===== src/rtl/seven_seg_scanner.sv =====
// Multiplexed common-anode 7-segment driver with a frame-aligned, tear-free shadow of a packed BCD value.
// Loads become visible at the next frame boundary (<= DIGITS*REFRESH_DIV cycles); no backpressure, last load wins.
module encoder (
    input  logic [3:0] nibble,
    output logic [7:0] seg
);
    always_comb begin
        case (nibble)
            4'd0:    seg = 8'hC0;
            4'd1:    seg = 8'hF9;
            4'd2:    seg = 8'hA4;
            4'd3:    seg = 8'hB0;
            4'd4:    seg = 8'h99;
            4'd5:    seg = 8'h92;
            4'd6:    seg = 8'h82;
            4'd7:    seg = 8'hF8;
            4'd8:    seg = 8'h80;
            4'd9:    seg = 8'h90;
            default: seg = 8'hFF;
        endcase
    end
endmodule

module seven_seg_scanner #(
    parameter int DIGITS      = 4,
    parameter int REFRESH_DIV = 50000,
    parameter int GAP_CYCLES  = 16
) (
    input  logic                  clk,
    input  logic                  rst,
    input  logic                  load,
    input  logic [4*DIGITS-1:0]   value,
    input  logic [DIGITS-1:0]     dp_mask,
    input  logic                  lz_blank,
    output logic [DIGITS-1:0]     anode,
    output logic [7:0]            seg,
    output logic                  load_ack
);
    localparam int IDX_W = $clog2(DIGITS);
    localparam int CNT_W = (REFRESH_DIV > 1) ? $clog2(REFRESH_DIV) : 1;

    typedef enum logic {GAP, SHOW} state_t;
    localparam state_t START = (GAP_CYCLES == 0) ? SHOW : GAP;

    logic [4*DIGITS-1:0] pend_value, shd_value, shd_value_nxt;
    logic [DIGITS-1:0]   pend_dp, shd_dp, shd_dp_nxt;
    logic                pend_lz, shd_lz, shd_lz_nxt;
    logic                pending;
    logic [IDX_W-1:0]    idx, idx_nxt;
    logic [CNT_W-1:0]    cnt, cnt_nxt;
    state_t              state, state_nxt;

    logic                last_cyc, wrap, blank;
    logic [DIGITS-1:0]   blank_mask;
    logic [3:0]          cur_nib;
    logic [7:0]          enc_seg;
    logic [DIGITS-1:0]   anode_nxt;
    logic [7:0]          seg_nxt;

    assign last_cyc = (cnt == CNT_W'(REFRESH_DIV - 1));
    assign wrap     = last_cyc && (idx == IDX_W'(DIGITS - 1));

    always_comb begin
        cnt_nxt = last_cyc ? '0 : cnt + 1'b1;
        idx_nxt = idx;
        if (last_cyc)
            idx_nxt = (idx == IDX_W'(DIGITS - 1)) ? '0 : idx + 1'b1;
        state_nxt = (cnt_nxt < CNT_W'(GAP_CYCLES)) ? GAP : SHOW;
    end

    // Outputs are registered from next-state values so anode/seg line up with cnt/idx/state.
    always_comb begin
        shd_value_nxt = shd_value;
        shd_dp_nxt    = shd_dp;
        shd_lz_nxt    = shd_lz;
        if (wrap && pending) begin
            shd_value_nxt = pend_value;
            shd_dp_nxt    = pend_dp;
            shd_lz_nxt    = pend_lz;
        end
    end

    // blank_mask[i]: nibbles i..DIGITS-1 are all zero; digit 0 is never a leading zero.
    always_comb begin
        logic acc;
        acc        = 1'b1;
        blank_mask = '0;
        for (int i = DIGITS - 1; i >= 1; i--) begin
            acc           = acc && (shd_value_nxt[4*i +: 4] == 4'd0);
            blank_mask[i] = acc;
        end
    end

    assign cur_nib = shd_value_nxt[{idx_nxt, 2'b00} +: 4];
    assign blank   = shd_lz_nxt && blank_mask[idx_nxt];

    encoder u_enc (
        .nibble (cur_nib),
        .seg    (enc_seg)
    );

    always_comb begin
        anode_nxt = '1;
        seg_nxt   = 8'hFF;
        if (state_nxt == SHOW) begin
            anode_nxt = ~(DIGITS'(1) << idx_nxt);
            if (!blank)
                seg_nxt = {enc_seg[7] & ~shd_dp_nxt[idx_nxt], enc_seg[6:0]};
        end
    end

    always_ff @(posedge clk or posedge rst) begin
        if (rst) begin
            pend_value <= '0;
            pend_dp    <= '0;
            pend_lz    <= 1'b0;
            pending    <= 1'b0;
            shd_value  <= '0;
            shd_dp     <= '0;
            shd_lz     <= 1'b0;
            idx        <= '0;
            cnt        <= '0;
            state      <= START;
            anode      <= '1;
            seg        <= 8'hFF;
            load_ack   <= 1'b0;
        end else begin
            cnt       <= cnt_nxt;
            idx       <= idx_nxt;
            state     <= state_nxt;
            shd_value <= shd_value_nxt;
            shd_dp    <= shd_dp_nxt;
            shd_lz    <= shd_lz_nxt;
            anode     <= anode_nxt;
            seg       <= seg_nxt;
            load_ack  <= wrap && pending;
            // A load on the boundary edge refills the buffer after the shadow took the old one.
            if (load) begin
                pend_value <= value;
                pend_dp    <= dp_mask;
                pend_lz    <= lz_blank;
                pending    <= 1'b1;
            end else if (wrap) begin
                pending <= 1'b0;
            end
        end
    end
endmodule

===== config.mk =====
export PLATFORM = ihp-sg13g2
export DESIGN_NAME = seven_seg_scanner
export DESIGN_NICKNAME = d
export VERILOG_FILES = /design/src/rtl/seven_seg_scanner.sv
export SDC_FILE = /design/constraint.sdc
export NUM_CORES = 1
export LEC_CHECK = 0
export ABC_AREA = 1
export BUFFER_PORTS_ARGS = -buffer_cell sg13g2_buf_2
export CORE_MARGIN = 30
export CORE_UTILIZATION = 30
export DETAILED_ROUTE_END_ITERATION = 10
export PLACE_DENSITY_LB_ADDON = 0.1
export SYNTH_ARGS = -nofsm -noshare
export SYNTH_HDL_FRONTEND = slang
export SYNTH_HIERARCHICAL = 1
export SYNTH_SLANG_ARGS = --single-unit

===== constraint.sdc =====
create_clock -name clk -period 2.9 [get_ports clk]
set_clock_uncertainty 0.15 [all_clocks]
set_input_delay 0.29 -clock clk [delete_from_list [all_inputs] [get_ports clk]]
set_output_delay 0.29 -clock clk [all_outputs]
set_load 0.02 [all_outputs]

==> results by group, run 1 <==
Outcome
  – Status: finished with violations
  – Failing checks: max-fanout violations

Clock tree
  – Num CTS Buffers: 17
  – Clock latency on the worst-skew pair: 0.29 ns
  – Clock sinks: 74
  – CTS tree: built
  – H-tree Lvls: 4
  – Max Buffers Root-to-Sink: 2
  – CTS Root Cell: buf_8
  – CTS clock-pin slew for the worst setup and hold paths: 0.03 ns
  – Post_cts resized: 0
  – Post-CTS Hold Fix Bufs: 10
  – Setup bufs post-CTS: 0

Synthesis
  – Synth Cell Area: 6160 sq um
  – Post-synthesis sequential area ratio: 58.9%
  – Avg Inst Size Synth: 16.0 sq um
  – Syn Inst Count: 384
  – Yosys warnings: 4
  – Synth cell types: 27
  – Seq cells post-synth: 74
  – Syn_nets: 408
  – Most used DFF post-synth: dfrbpq_1

Power and ir drop
  – Overall power consumption: 2.63 mW
  – Proportion of power drawn by combinational gates: 2.5%
  – Psw: 0.387 mW
  – Sequential power share: 52.7%
  – Leakage: 823 nW
  – Int Power: 2.24 mW
  – Clk network pwr share: 44.7%
  – Power per cell area: 350 nW/um^2
  – VDD IR-drop max: 5080 uV
  – Sw frac: 14.7%

Worst setup path
  – Reg2Reg Depth: 18
  – Top cell family by delay on the critical path: simple AND/OR/NAND/NOR gates
  – CP max stage cell: nand3_1
  – Reg-to-Reg Start: cnt[0]
  – CP max FO: 7
  – Critical path arrival: 2.48 ns
  – Endpoint of the worst register-to-register path: seg[3]
  – R2R Setup Slk: 0.42 ns
  – Crit end category: flop
  – CP bufs+invs: 4
  – Worst setup path endpoint: seg[3]
  – Crit start category: flop
  – Crit. path cell count: 18
  – Crit path kind: reg2reg
  – CP required: 2.91 ns
  – Slowest cell delay on critical path: 0.25 ns
  – Critical Path Start: cnt[0]
  – Critical path, cell by cell: nand2_2, nor3_2, nand3_1, nand2b_2, nor2_2, nand2_2, buf_1, inv_1, nor2b_1, a21oi_1, inv_1, a22oi_1, nand3_1, nor2_2, inv_2, nand2_2, nand3_1, nor3_1

Cells and area
  – Share of cells above drive strength 1: 15.2%
  – Diodes inserted: 0
  – Area taken by multi-input logic gates: 2080 sq um
  – Util after Layout: 37.6%
  – Reg area: 3630 sq um
  – Area Growth Syn to Fin: 22.1%
  – Final Net Count: 487
  – Fillcell total: 1281

STA
  – Final cycle utilization of the critical path: 85.4%
  – Post-layout min period: 2.48 ns
  – Worst rel slew slack: 85.1%
  – Setup TNS Final: 0 ns
  – Count of final hold-check violations: 0
  – # setup viols final: 0
  – RSZ-0062 raised after global routing: false
  – Max-fanout violation count: 1
  – Slew @ Worst Pin: 0.374 ns
  – Fmax: 0.404 GHz
  – Slew Viols, Final: 0

Detailed routing
  – Antenna viol nets, final: 0
  – Initial drt markers: 90
  – Via count: 2576
  – Initial DRT Pass Iterations: 4
  – DR vias/cell: 5.52
  – Wire per inst: 23.4 microns
  – Post-route DRC: 0
  – Final wirelength: 10.9 mm

Min path
  – Worst min path class: in2reg

Floorplan
  – Die Ht: 203 microns
  – Core area: 20000 sq um
  – Die Width: 203 microns
  – IO Pins: 37
  – Initial core utilization: 30.8%
  – Die area: 41300 sq um
  – Tap Count: 0
  – Row cnt: 37

Global route
  – GR Util Metal4: 0%
  – Largest net degree at the start of global routing: 17
  – GR peak layer: Metal2
  – GR Layer Usage Metal2: 8.66%
  – GRT Metal3 Usage: 6.44%
  – Gr ovfl total: 0
  – Vias in the first global route: 2769
  – GRT Overall Usage: 3.72%
  – First-pass GRT wire length: 17.4 mm
  – Initial antenna violation count: 0

Placement
  – HPWL Detailed: 8.43 mm
  – Routability cong.: 0.493
  – Port bufs: 36

Job
  – # Max-Cap Violations: 0
-- flip-flops by register name (all words and copies together) (netlist names) --
| signal | cells |
|---|---|
| pend_dp | 4 |
| anode | 4 |
| shd_dp | 4 |
| cnt | 16 |
| idx | 2 |
| pend_lz | 1 |
| pending | 1 |
| shd_lz | 1 |
| pend_value | 16 |
| shd_value | 16 |
| seg | 8 |
| load_ack | 1 |
-- stage by stage --
stage	cells	hold WS, ns	setup slack, ns	area, sq um
2_1_floorplan	384	0.108	0.727	6160
3_3_place_gp	432	0.119	0.467	6540
3_5_place_dp	432	0.121	0.414	6540
4_1_cts	465	0.00715	0.402	7490
5_1_grt	467	0.0138	0.115	7520
6_report	467	0.0176	0.424	7520
-- per-layer routing --
metal   up-vias  wire length [microns]  share of wire (%)
Metal5        -                      0                  0
Metal4        0                     64               0.59
Metal3       13                   5100                 47
Metal2     1132                   5760                 53
Metal1     1431                      -                  -
-- layout make-up --
cell class	instances	area share [%]
sequential	74	48.2
multi-input combinational	238	27.6
tie	1	0.0965
timing repair buffer	72	9.27
clock inverter	6	0.434
inverter	59	4.39
clock buffer	17	9.97
-- cells in the mapped netlist (3+ instances only) --
| master | number | share of area [%] |
|---|---|---|
| nand2_1 | 80 | 9.4 |
| dfrbpq_1 | 74 | 59 |
| inv_1 | 56 | 4.9 |
| o21ai_1 | 41 | 6.0 |
| nor2_1 | 27 | 3.2 |
| nand3_1 | 23 | 3.4 |
| nor3_1 | 12 | 1.8 |
| nor2b_1 | 10 | 1.5 |
| nand2_2 | 7 | 1.2 |
| buf_1 | 6 | 0.71 |
| nor2_2 | 6 | 1.1 |
| a22oi_1 | 5 | 0.88 |
| a21oi_1 | 4 | 0.59 |
| and2_1 | 4 | 0.59 |
| buf_4 | 4 | 0.94 |
| nand2b_1 | 4 | 0.59 |
| mux2_1 | 3 | 0.88 |
| xnor2_1 | 3 | 0.71 |
| xor2_1 | 3 | 0.71 |
-- power by group through the flow --
stage / sequential, mW / combinational, mW / clock, mW
after global routing: 1.39 / 0.0748 / 1.24
after detailed placement: 1.40 / 0.0586 / 0
final: 1.39 / 0.0665 / 1.18
after global placement: 1.40 / 0.0584 / 0
after CTS: 1.39 / 0.0670 / 1.20
after floorplan: 1.40 / 0.0327 / 0
-- worst reg2reg max path, stage by stage (launching register included) --
cell      delay (ns)
dfrbpq_1        0.21
nand2_2         0.08
nor3_2          0.21
nand3_1         0.15
nand2b_2        0.17
nor2_2          0.08
nand2_2         0.10
buf_1           0.14
inv_1           0.10
nor2b_1         0.05
a21oi_1         0.10
inv_1           0.08
a22oi_1         0.08
nand3_1         0.25
nor2_2          0.12
inv_2           0.06
nand2_2         0.04
nand3_1         0.07
nor3_1          0.11
-- kinds of logic (layout without fill, tap and decap cells) --
logic type                count (synthesis)  in the layout  share of synthesized area [%]
and+or+nand+nor                         179            179                           23.9
DFF                                      74             74                           58.9
buffers and inverters                    71            154                           7.31
AOI/OAI and AO/OA                        50             50                           7.51
xor gates and xnor gates                  6              6                           1.41
muxes                                     3              3                          0.884
other                                     1              1                          0.118
-- cells in the final DEF, fill, tap and decap left out --
master,Yosys,routed
a21oi_1,4,4
a22oi_1,5,5
and2_1,4,4
buf_1,6,24
buf_16,0,16
buf_2,2,36
buf_8,0,1
dfrbpq_1,74,74
dlygate4sd3_1,0,12
inv_1,56,62
inv_2,2,2
inv_4,1,1
mux2_1,3,3
nand2_1,80,80
nand2_2,7,7
nand2b_1,4,4
nand2b_2,1,1
nand3_1,23,23
nand4_1,2,2
nor2_1,27,27
nor2_2,6,6
nor2b_1,10,10
nor3_1,12,12
nor3_2,1,1
nor4_1,2,2
o21ai_1,41,41
tiehi,1,1
xnor2_1,3,3
xor2_1,3,3
-- worst min-delay path by stage --
stage	startpoint	cells after the start	endpoint
after floorplan	cnt[1]	1	cnt[1]
after global placement	cnt[0]	1	cnt[0]
after global routing	value[2]	3	pend_value[2]
after detailed placement	cnt[1]	1	cnt[1]
final	value[7]	3	pend_value[7]
after CTS	dp_mask[0]	3	pend_dp[0]
(Power assumes the default switching activity.)
==> run 2: changes to the inputs <==
Settings changed: BUFFER_PORTS_ARGS -buffer_cell sg13g2_buf_2 to not set, DONT_BUFFER_PORTS set to 1.
==> run 2 against run 1 <==
The flow still finishes with violations (max-fanout violations). Critical path depth is 1 lower. Non-clock buffer count is 17 lower. Setup slack better by 0.085 ns. First-iteration DRC count is 10% lower. Clock power hardly changed. Count of clock-buffer cells in the layout stayed put. Flip-flop and latch count stayed put. Utilization is 0.13 points lower. Critical path type unchanged. Largest cell class unchanged. Highest routed layer unchanged.
==> results by group, run 2 (synthesized netlist as in run 1, its figures left out) <==
Outcome
  – Status: finished with violations (unchanged)
  – Failing checks: max-fanout violations (unchanged)

Clock tree
  – Clock latency on the worst-skew pair: 0.29 ns (about the same)
  – Max Buffers Root-to-Sink: 2 (unchanged)
  – H-tree Lvls: 4 (unchanged)
  – Setup bufs post-CTS: 0 (unchanged)
  – CTS clock-pin slew for the worst setup and hold paths: 0.03 ns (about the same)
  – Post_cts resized: 0 (unchanged)
  – CTS Root Cell: buf_8 (unchanged)
  – Post-CTS Hold Fix Bufs: 30 (was 10)
  – CTS tree: built (unchanged)
  – Clock sinks: 74 (unchanged)
  – Num CTS Buffers: 17 (unchanged)

Worst setup path
  – Crit. path cell count: 17 (was 18)
  – Worst setup path endpoint: seg[3] (unchanged)
  – CP max stage cell: nand3_1 (unchanged)
  – R2R Setup Slk: 0.51 ns (was 0.42 ns)
  – Crit start category: flop (unchanged)
  – Crit end category: flop (unchanged)
  – Critical path, cell by cell: nand2_2, nor3_2, nand3_1, nand2b_2, nor2_2, nand2_2, buf_1, buf_1, nand2_1, o21ai_1, a22oi_1, nand3_1, nor2_2, nor2_1, nand2_1, nand3_1, nor3_1 (was nand2_2, nor3_2, nand3_1, nand2b_2, nor2_2, nand2_2, buf_1, inv_1, nor2b_1, a21oi_1, inv_1, a22oi_1, nand3_1, nor2_2, inv_2, nand2_2, nand3_1, nor3_1)
  – Top cell family by delay on the critical path: simple AND/OR/NAND/NOR gates (unchanged)
  – Slowest cell delay on critical path: 0.26 ns (was 0.25 ns)
  – Cell repeated most along the worst path: nand3_1
  – Endpoint of the worst register-to-register path: seg[3] (unchanged)
  – Critical Path Start: cnt[0] (unchanged)
  – CP max FO: 8 (was 7)
  – Critical path arrival: 2.40 ns (was 2.48 ns)
  – Crit path kind: reg2reg (unchanged)
  – Reg2Reg Depth: 17 (was 18)
  – CP bufs+invs: 2 (was 4)
  – CP required: 2.91 ns (about the same)
  – Reg-to-Reg Start: cnt[0] (unchanged)

Cells and area
  – Biggest regs: cnt: 16 flops, pend_value: 16 flops, shd_value: 16 flops (unchanged)
  – Area Growth Syn to Fin: 21.6% (was 22.1%)
  – Share of cells above drive strength 1: 7.78% (was 15.2%)
  – Most frequent cells in the layout: 80 x nand2_1, 74 x dfrbpq_1, 62 x inv_1 (unchanged)
  – Fillcell total: 1285 (was 1281)
  – Commonest non-fill, non-tap cell in the layout: nand2_1 (unchanged)
  – Diodes inserted: 0 (unchanged)
  – Final Net Count: 470 (was 487)
  – Finished Layout Cells: 450 (was 467)

Detailed routing
  – Initial drt markers: 81 (was 90)
  – Wire per inst: 24.4 microns (was 23.4 microns)
  – DR vias/cell: 5.57 (was 5.52)
  – Antenna viol nets, final: 0 (unchanged)
  – Final wirelength: 11.0 mm (was 10.9 mm)
  – Initial DRT Pass Iterations: 4 (unchanged)
  – Via count: 2505 (was 2576)
  – Post-route DRC: 0 (unchanged)

Min path
  – Worst min path class: reg2reg (was in2reg)

Floorplan
  – Core area: 20000 sq um (unchanged)
  – Row cnt: 37 (unchanged)
  – Die area: 41300 sq um (unchanged)
  – IO Pins: 37 (unchanged)
  – Tap Count: 0 (unchanged)
  – Die Width: 203 microns (unchanged)
  – Die Ht: 203 microns (unchanged)
  – Initial core utilization: 30.8% (unchanged)

Power and ir drop
  – VDD IR-drop max: 7430 uV (was 5080 uV)
  – Int Power: 2.25 mW (was 2.24 mW)
  – Power per cell area: 352 nW/um^2 (was 350 nW/um^2)
  – Proportion of power drawn by combinational gates: 2.8% (was 2.5%)
  – Sw frac: 14.6% (was 14.7%)
  – Psw: 0.385 mW (was 0.387 mW)
  – Clk network pwr share: 44.6% (was 44.7%)
  – Sequential power share: 52.6% (was 52.7%)
  – Leakage: 823 nW (about the same)

Global route
  – GRT Overall Usage: 3.74% (was 3.72%)
  – Vias in the first global route: 2705 (was 2769)
  – Initial antenna violation count: 0 (unchanged)
  – Gr ovfl total: 0 (unchanged)
  – First-pass GRT wire length: 17.4 mm (about the same)
  – Largest net degree at the start of global routing: 34 (was 17)

STA
  – Post-layout min period: 2.39 ns (was 2.48 ns)
  – Slew @ Worst Pin: 0.351 ns (was 0.374 ns)
  – Fmax: 0.418 GHz (was 0.404 GHz)
  – RSZ-0062 raised after global routing: false (unchanged)
  – Setup TNS Final: 0 ns (unchanged)
  – Count of final hold-check violations: 0 (unchanged)
  – Max-fanout violation count: 1 (unchanged)
  – # setup viols final: 0 (unchanged)
  – Final cycle utilization of the critical path: 82.4% (was 85.4%)
  – Slew Viols, Final: 0 (unchanged)
  – Worst rel slew slack: 86.0% (was 85.1%)

Placement
  – Placed Instances: 391 (was 432)
  – HPWL Detailed: 8.09 mm (was 8.43 mm)
  – Port bufs: 0 (was 36)
  – Routability cong.: 0.494 (was 0.493)

Job
  – # Max-Cap Violations: 0 (unchanged)
==> run 2: cell count changes in the layout (fill, tap and decap cells not counted) <==
cell           delta
buf_1             +1
buf_2            -36
dlygate4sd3_1    +18
==> run 2: per-stage QoR <==
stage          util (%)  worst slack [ns]  total power, mW  instance area [sq um]  hold WS (ns)
6_report           37.5             0.509             2.64                   7490         0.127
5_1_grt            37.5             0.157             2.71                   7490         0.145
4_1_cts            37.2             0.481             2.66                   7450         0.131
3_5_place_dp       30.9             0.490             1.44                   6180         0.123
3_3_place_gp       30.9             0.523             1.44                   6180         0.120
2_1_floorplan         -             0.727             1.43                   6160         0.108
==> run 2: cell type report <==
class / instances / area (sq um) / share of cell area, %
sequential: 74 / 3630 / 48.4
multi-input combinational: 238 / 2080 / 27.7
clock buffer: 17 / 749 / 10.0
timing repair buffer: 55 / 671 / 8.96
inverter: 59 / 330 / 4.41
clock inverter: 6 / 32.7 / 0.436
tie: 1 / 7.26 / 0.0969
==> run 2: power by group through the flow <==
stage	clock (mW)	sequential, mW	combinational (mW)
final	1.17	1.39	0.0739
after global routing	1.24	1.39	0.0837
after CTS	1.20	1.39	0.0749
after detailed placement	0	1.40	0.0424
after global placement	0	1.40	0.0421
after floorplan	0	1.40	0.0327
==> run 2: how the worst min path moves through the flow <==
stage / from / to / slack (ns) / cells after the start
floorplan: cnt[1] / cnt[1] / 0.11 / 1
global placement: cnt[0] / cnt[0] / 0.12 / 1
detailed placement: cnt[1] / cnt[1] / 0.12 / 1
CTS: cnt[0] / cnt[0] / 0.13 / 1
global route: cnt[2] / cnt[2] / 0.14 / 1
finish: cnt[0] / cnt[0] / 0.13 / 1
==> run 2: routing by layer <==
layer / share of wire [%] / wire length [microns] / global-route usage, %
Metal5: 0 / 0 / 0
Metal4: 0.32 / 35 / 0
Metal3: 47 / 5200 / 6.55
Metal2: 52 / 5740 / 8.62
==> run 3: changes to the inputs <==
Clock period 2.9 ns to 2.5 ns, I/O delays scaled along.
==> run 3 against run 2 <==
The run still ends with max-fanout violations unresolved. Non-clock buffer count up 6. Setup slack got worse by 0.27 ns. Critical path depth shrank 2. Final area increased by 0.15%. Sequential power up 16%. Die area did not move. Count of clock-buffer cells in the layout unchanged. Largest cell class unchanged. Highest routed layer unchanged.
==> results by group, run 3 (synthesized netlist as in run 1, its figures left out) <==
Placement
  – Routability cong.: 0.494 (unchanged)
  – Placed Instances: 394 (was 391)
  – DP Area: 6200 sq um (was 6180 sq um)
  – HPWL Detailed: 8.25 mm (was 8.09 mm)
  – Pre-CTS WS: 0.0839 ns (was 0.490 ns)
  – Port bufs: 0 (unchanged)

Min path
  – Worst min path class: in2async (was reg2reg)

Clock tree
  – Num CTS Buffers: 17 (unchanged)
  – CTS Root Cell: buf_8 (unchanged)
  – Clock sinks: 74 (unchanged)
  – Clock latency on the worst-skew pair: 0.29 ns (about the same)
  – CTS tree: built (unchanged)
  – H-tree Lvls: 4 (unchanged)
  – Max Buffers Root-to-Sink: 2 (unchanged)
  – CTS clock-pin slew for the worst setup and hold paths: 0.03 ns (about the same)

Detailed routing
  – Metal2 WL: 5.75 mm (was 5.74 mm)
  – Initial drt markers: 69 (was 81)
  – Via count: 2513 (was 2505)
  – DR WL Metal4: 63 microns (was 35 microns)
  – Final wirelength: 11.1 mm (was 11.0 mm)
  – Post-route DRC: 0 (unchanged)
  – Metal3 wire length: 5.26 mm (was 5.20 mm)
  – Wire per inst: 24.3 microns (was 24.4 microns)
  – Initial DRT Pass Iterations: 4 (unchanged)
  – DR vias/cell: 5.51 (was 5.57)
  – Antenna viol nets, final: 0 (unchanged)

Cells and area
  – Area Growth Syn to Fin: 21.8% (was 21.6%)
  – Biggest regs: cnt: 16 flops, pend_value: 16 flops, shd_value: 16 flops (unchanged)
  – Fillcell total: 1276 (was 1285)
  – Share of cells above drive strength 1: 9.87% (was 7.78%)
  – Commonest non-fill, non-tap cell in the layout: nand2_1 (unchanged)
  – Diodes inserted: 0 (unchanged)
  – Util after Layout: 37.5% (about the same)
  – Finished Layout Cells: 456 (was 450)
  – Final Net Count: 476 (was 470)
  – Final instance area: 7500 sq um (was 7490 sq um)
  – Most frequent cells in the layout: 80 x nand2_1, 74 x dfrbpq_1, 61 x inv_1 (was 80 x nand2_1, 74 x dfrbpq_1, 62 x inv_1)

STA
  – Slew Viols, Final: 0 (unchanged)
  – Max-fanout violation count: 1 (unchanged)
  – Final cycle utilization of the critical path: 90.3% (was 82.4%)
  – Count of final hold-check violations: 0 (unchanged)
  – # setup viols final: 0 (unchanged)
  – Final hold slack: 0.0667 ns (was 0.127 ns)
  – Slew @ Worst Pin: 0.304 ns (was 0.351 ns)
  – Setup TNS Final: 0 ns (unchanged)
  – Fmax: 0.443 GHz (was 0.418 GHz)
  – RSZ-0062 raised after global routing: false (unchanged)
  – Worst setup margin: 0.241 ns (was 0.509 ns)
  – Worst rel slew slack: 87.9% (was 86.0%)
  – Post-layout min period: 2.26 ns (was 2.39 ns)

Floorplan
  – Core area: 20000 sq um (unchanged)
  – Die Ht: 203 microns (unchanged)
  – Die area: 41300 sq um (unchanged)
  – Tap Count: 0 (unchanged)
  – Row cnt: 37 (unchanged)
  – IO Pins: 37 (unchanged)
  – Die Width: 203 microns (unchanged)
  – Initial core utilization: 30.8% (unchanged)

Worst setup path
  – CP required: 2.52 ns (was 2.91 ns)
  – Endpoint of the worst register-to-register path: seg[6] (was seg[3])
  – Reg-to-Reg Start: cnt[0] (unchanged)
  – Crit start category: flop (unchanged)
  – Crit path kind: reg2reg (unchanged)
  – Critical path arrival: 2.28 ns (was 2.40 ns)
  – Reg2Reg Depth: 15 (was 17)
  – CP max FO: 8 (unchanged)
  – R2R Setup Slk: 0.24 ns (was 0.51 ns)
  – Crit end category: flop (unchanged)

Power and ir drop
  – Leakage: 825 nW (was 823 nW)
  – Overall power consumption: 3.05 mW (was 2.64 mW)
  – VDD IR-drop max: 5730 uV (was 7430 uV)
  – Power per cell area: 406 nW/um^2 (was 352 nW/um^2)

Job
  – # Max-Cap Violations: 0 (unchanged)

Global route
  – Gr ovfl total: 0 (unchanged)
  – Initial antenna violation count: 0 (unchanged)
  – GRT Overall Usage: 3.77% (was 3.74%)
  – Vias in the first global route: 2654 (was 2705)
  – First-pass GRT wire length: 17.6 mm (was 17.4 mm)
  – Largest net degree at the start of global routing: 42 (was 34)

Outcome
  – Failing checks: max-fanout violations (unchanged)
  – Status: finished with violations (unchanged)
-- run 3: critical path: stages, from the launching register on --
cell	delay, ns
dfrbpq_1	0.21
nand2_2	0.08
nor3_2	0.17
buf_1	0.14
nand3_1	0.14
nor3_1	0.13
nand3_1	0.21
nor2_1	0.10
nand3_1	0.13
nand2_1	0.06
nand2_1	0.06
nor3_1	0.13
nand2_1	0.09
nor2_2	0.10
buf_1	0.18
nor3_1	0.07
-- run 3: how the worst max path moves through the flow --
stage	from	to
after floorplan	cnt[0]	seg[3]
after global placement	cnt[0]	seg[5]
after detailed placement	cnt[0]	seg[5]
after CTS	cnt[0]	seg[5]
after global routing	cnt[0]	seg[3]
final	cnt[0]	seg[6]
-- run 3: layer usage --
layer / share of wire (%) / vias to the layer above / global-route usage (%)
Metal1: - / 1408 / -
Metal2: 52 / 1094 / 8.90
Metal3: 47 / 11 / 6.44
Metal4: 0.57 / 0 / 0
Metal5: 0 / - / 0
-- run 3: power by group --
group          internal (mW)  switching [mW]
clock network          0.963           0.396
registers               1.61         0.00469
logic                 0.0340          0.0433
total                   2.60           0.444
-- run 3: repair_timing --
action	CTS	global route
setup endpoints to repair	0	8
hold endpoints to repair	22	0
setup buffers	0	11
hold buffers	22	0
gates resized for setup	0	8
-- run 3: area by class of cell --
| class | count | area, sq um | share of cell area (%) |
|---|---|---|---|
| multi-input cells | 238 | 2090 | 27.9 |
| tie cells | 1 | 7.26 | 0.0967 |
| flip-flops and latches | 74 | 3630 | 48.3 |
| clock buffers | 17 | 749 | 9.99 |
| clock inverters | 6 | 32.7 | 0.435 |
| inverters | 59 | 332 | 4.42 |
| repair buffers | 61 | 666 | 8.87 |
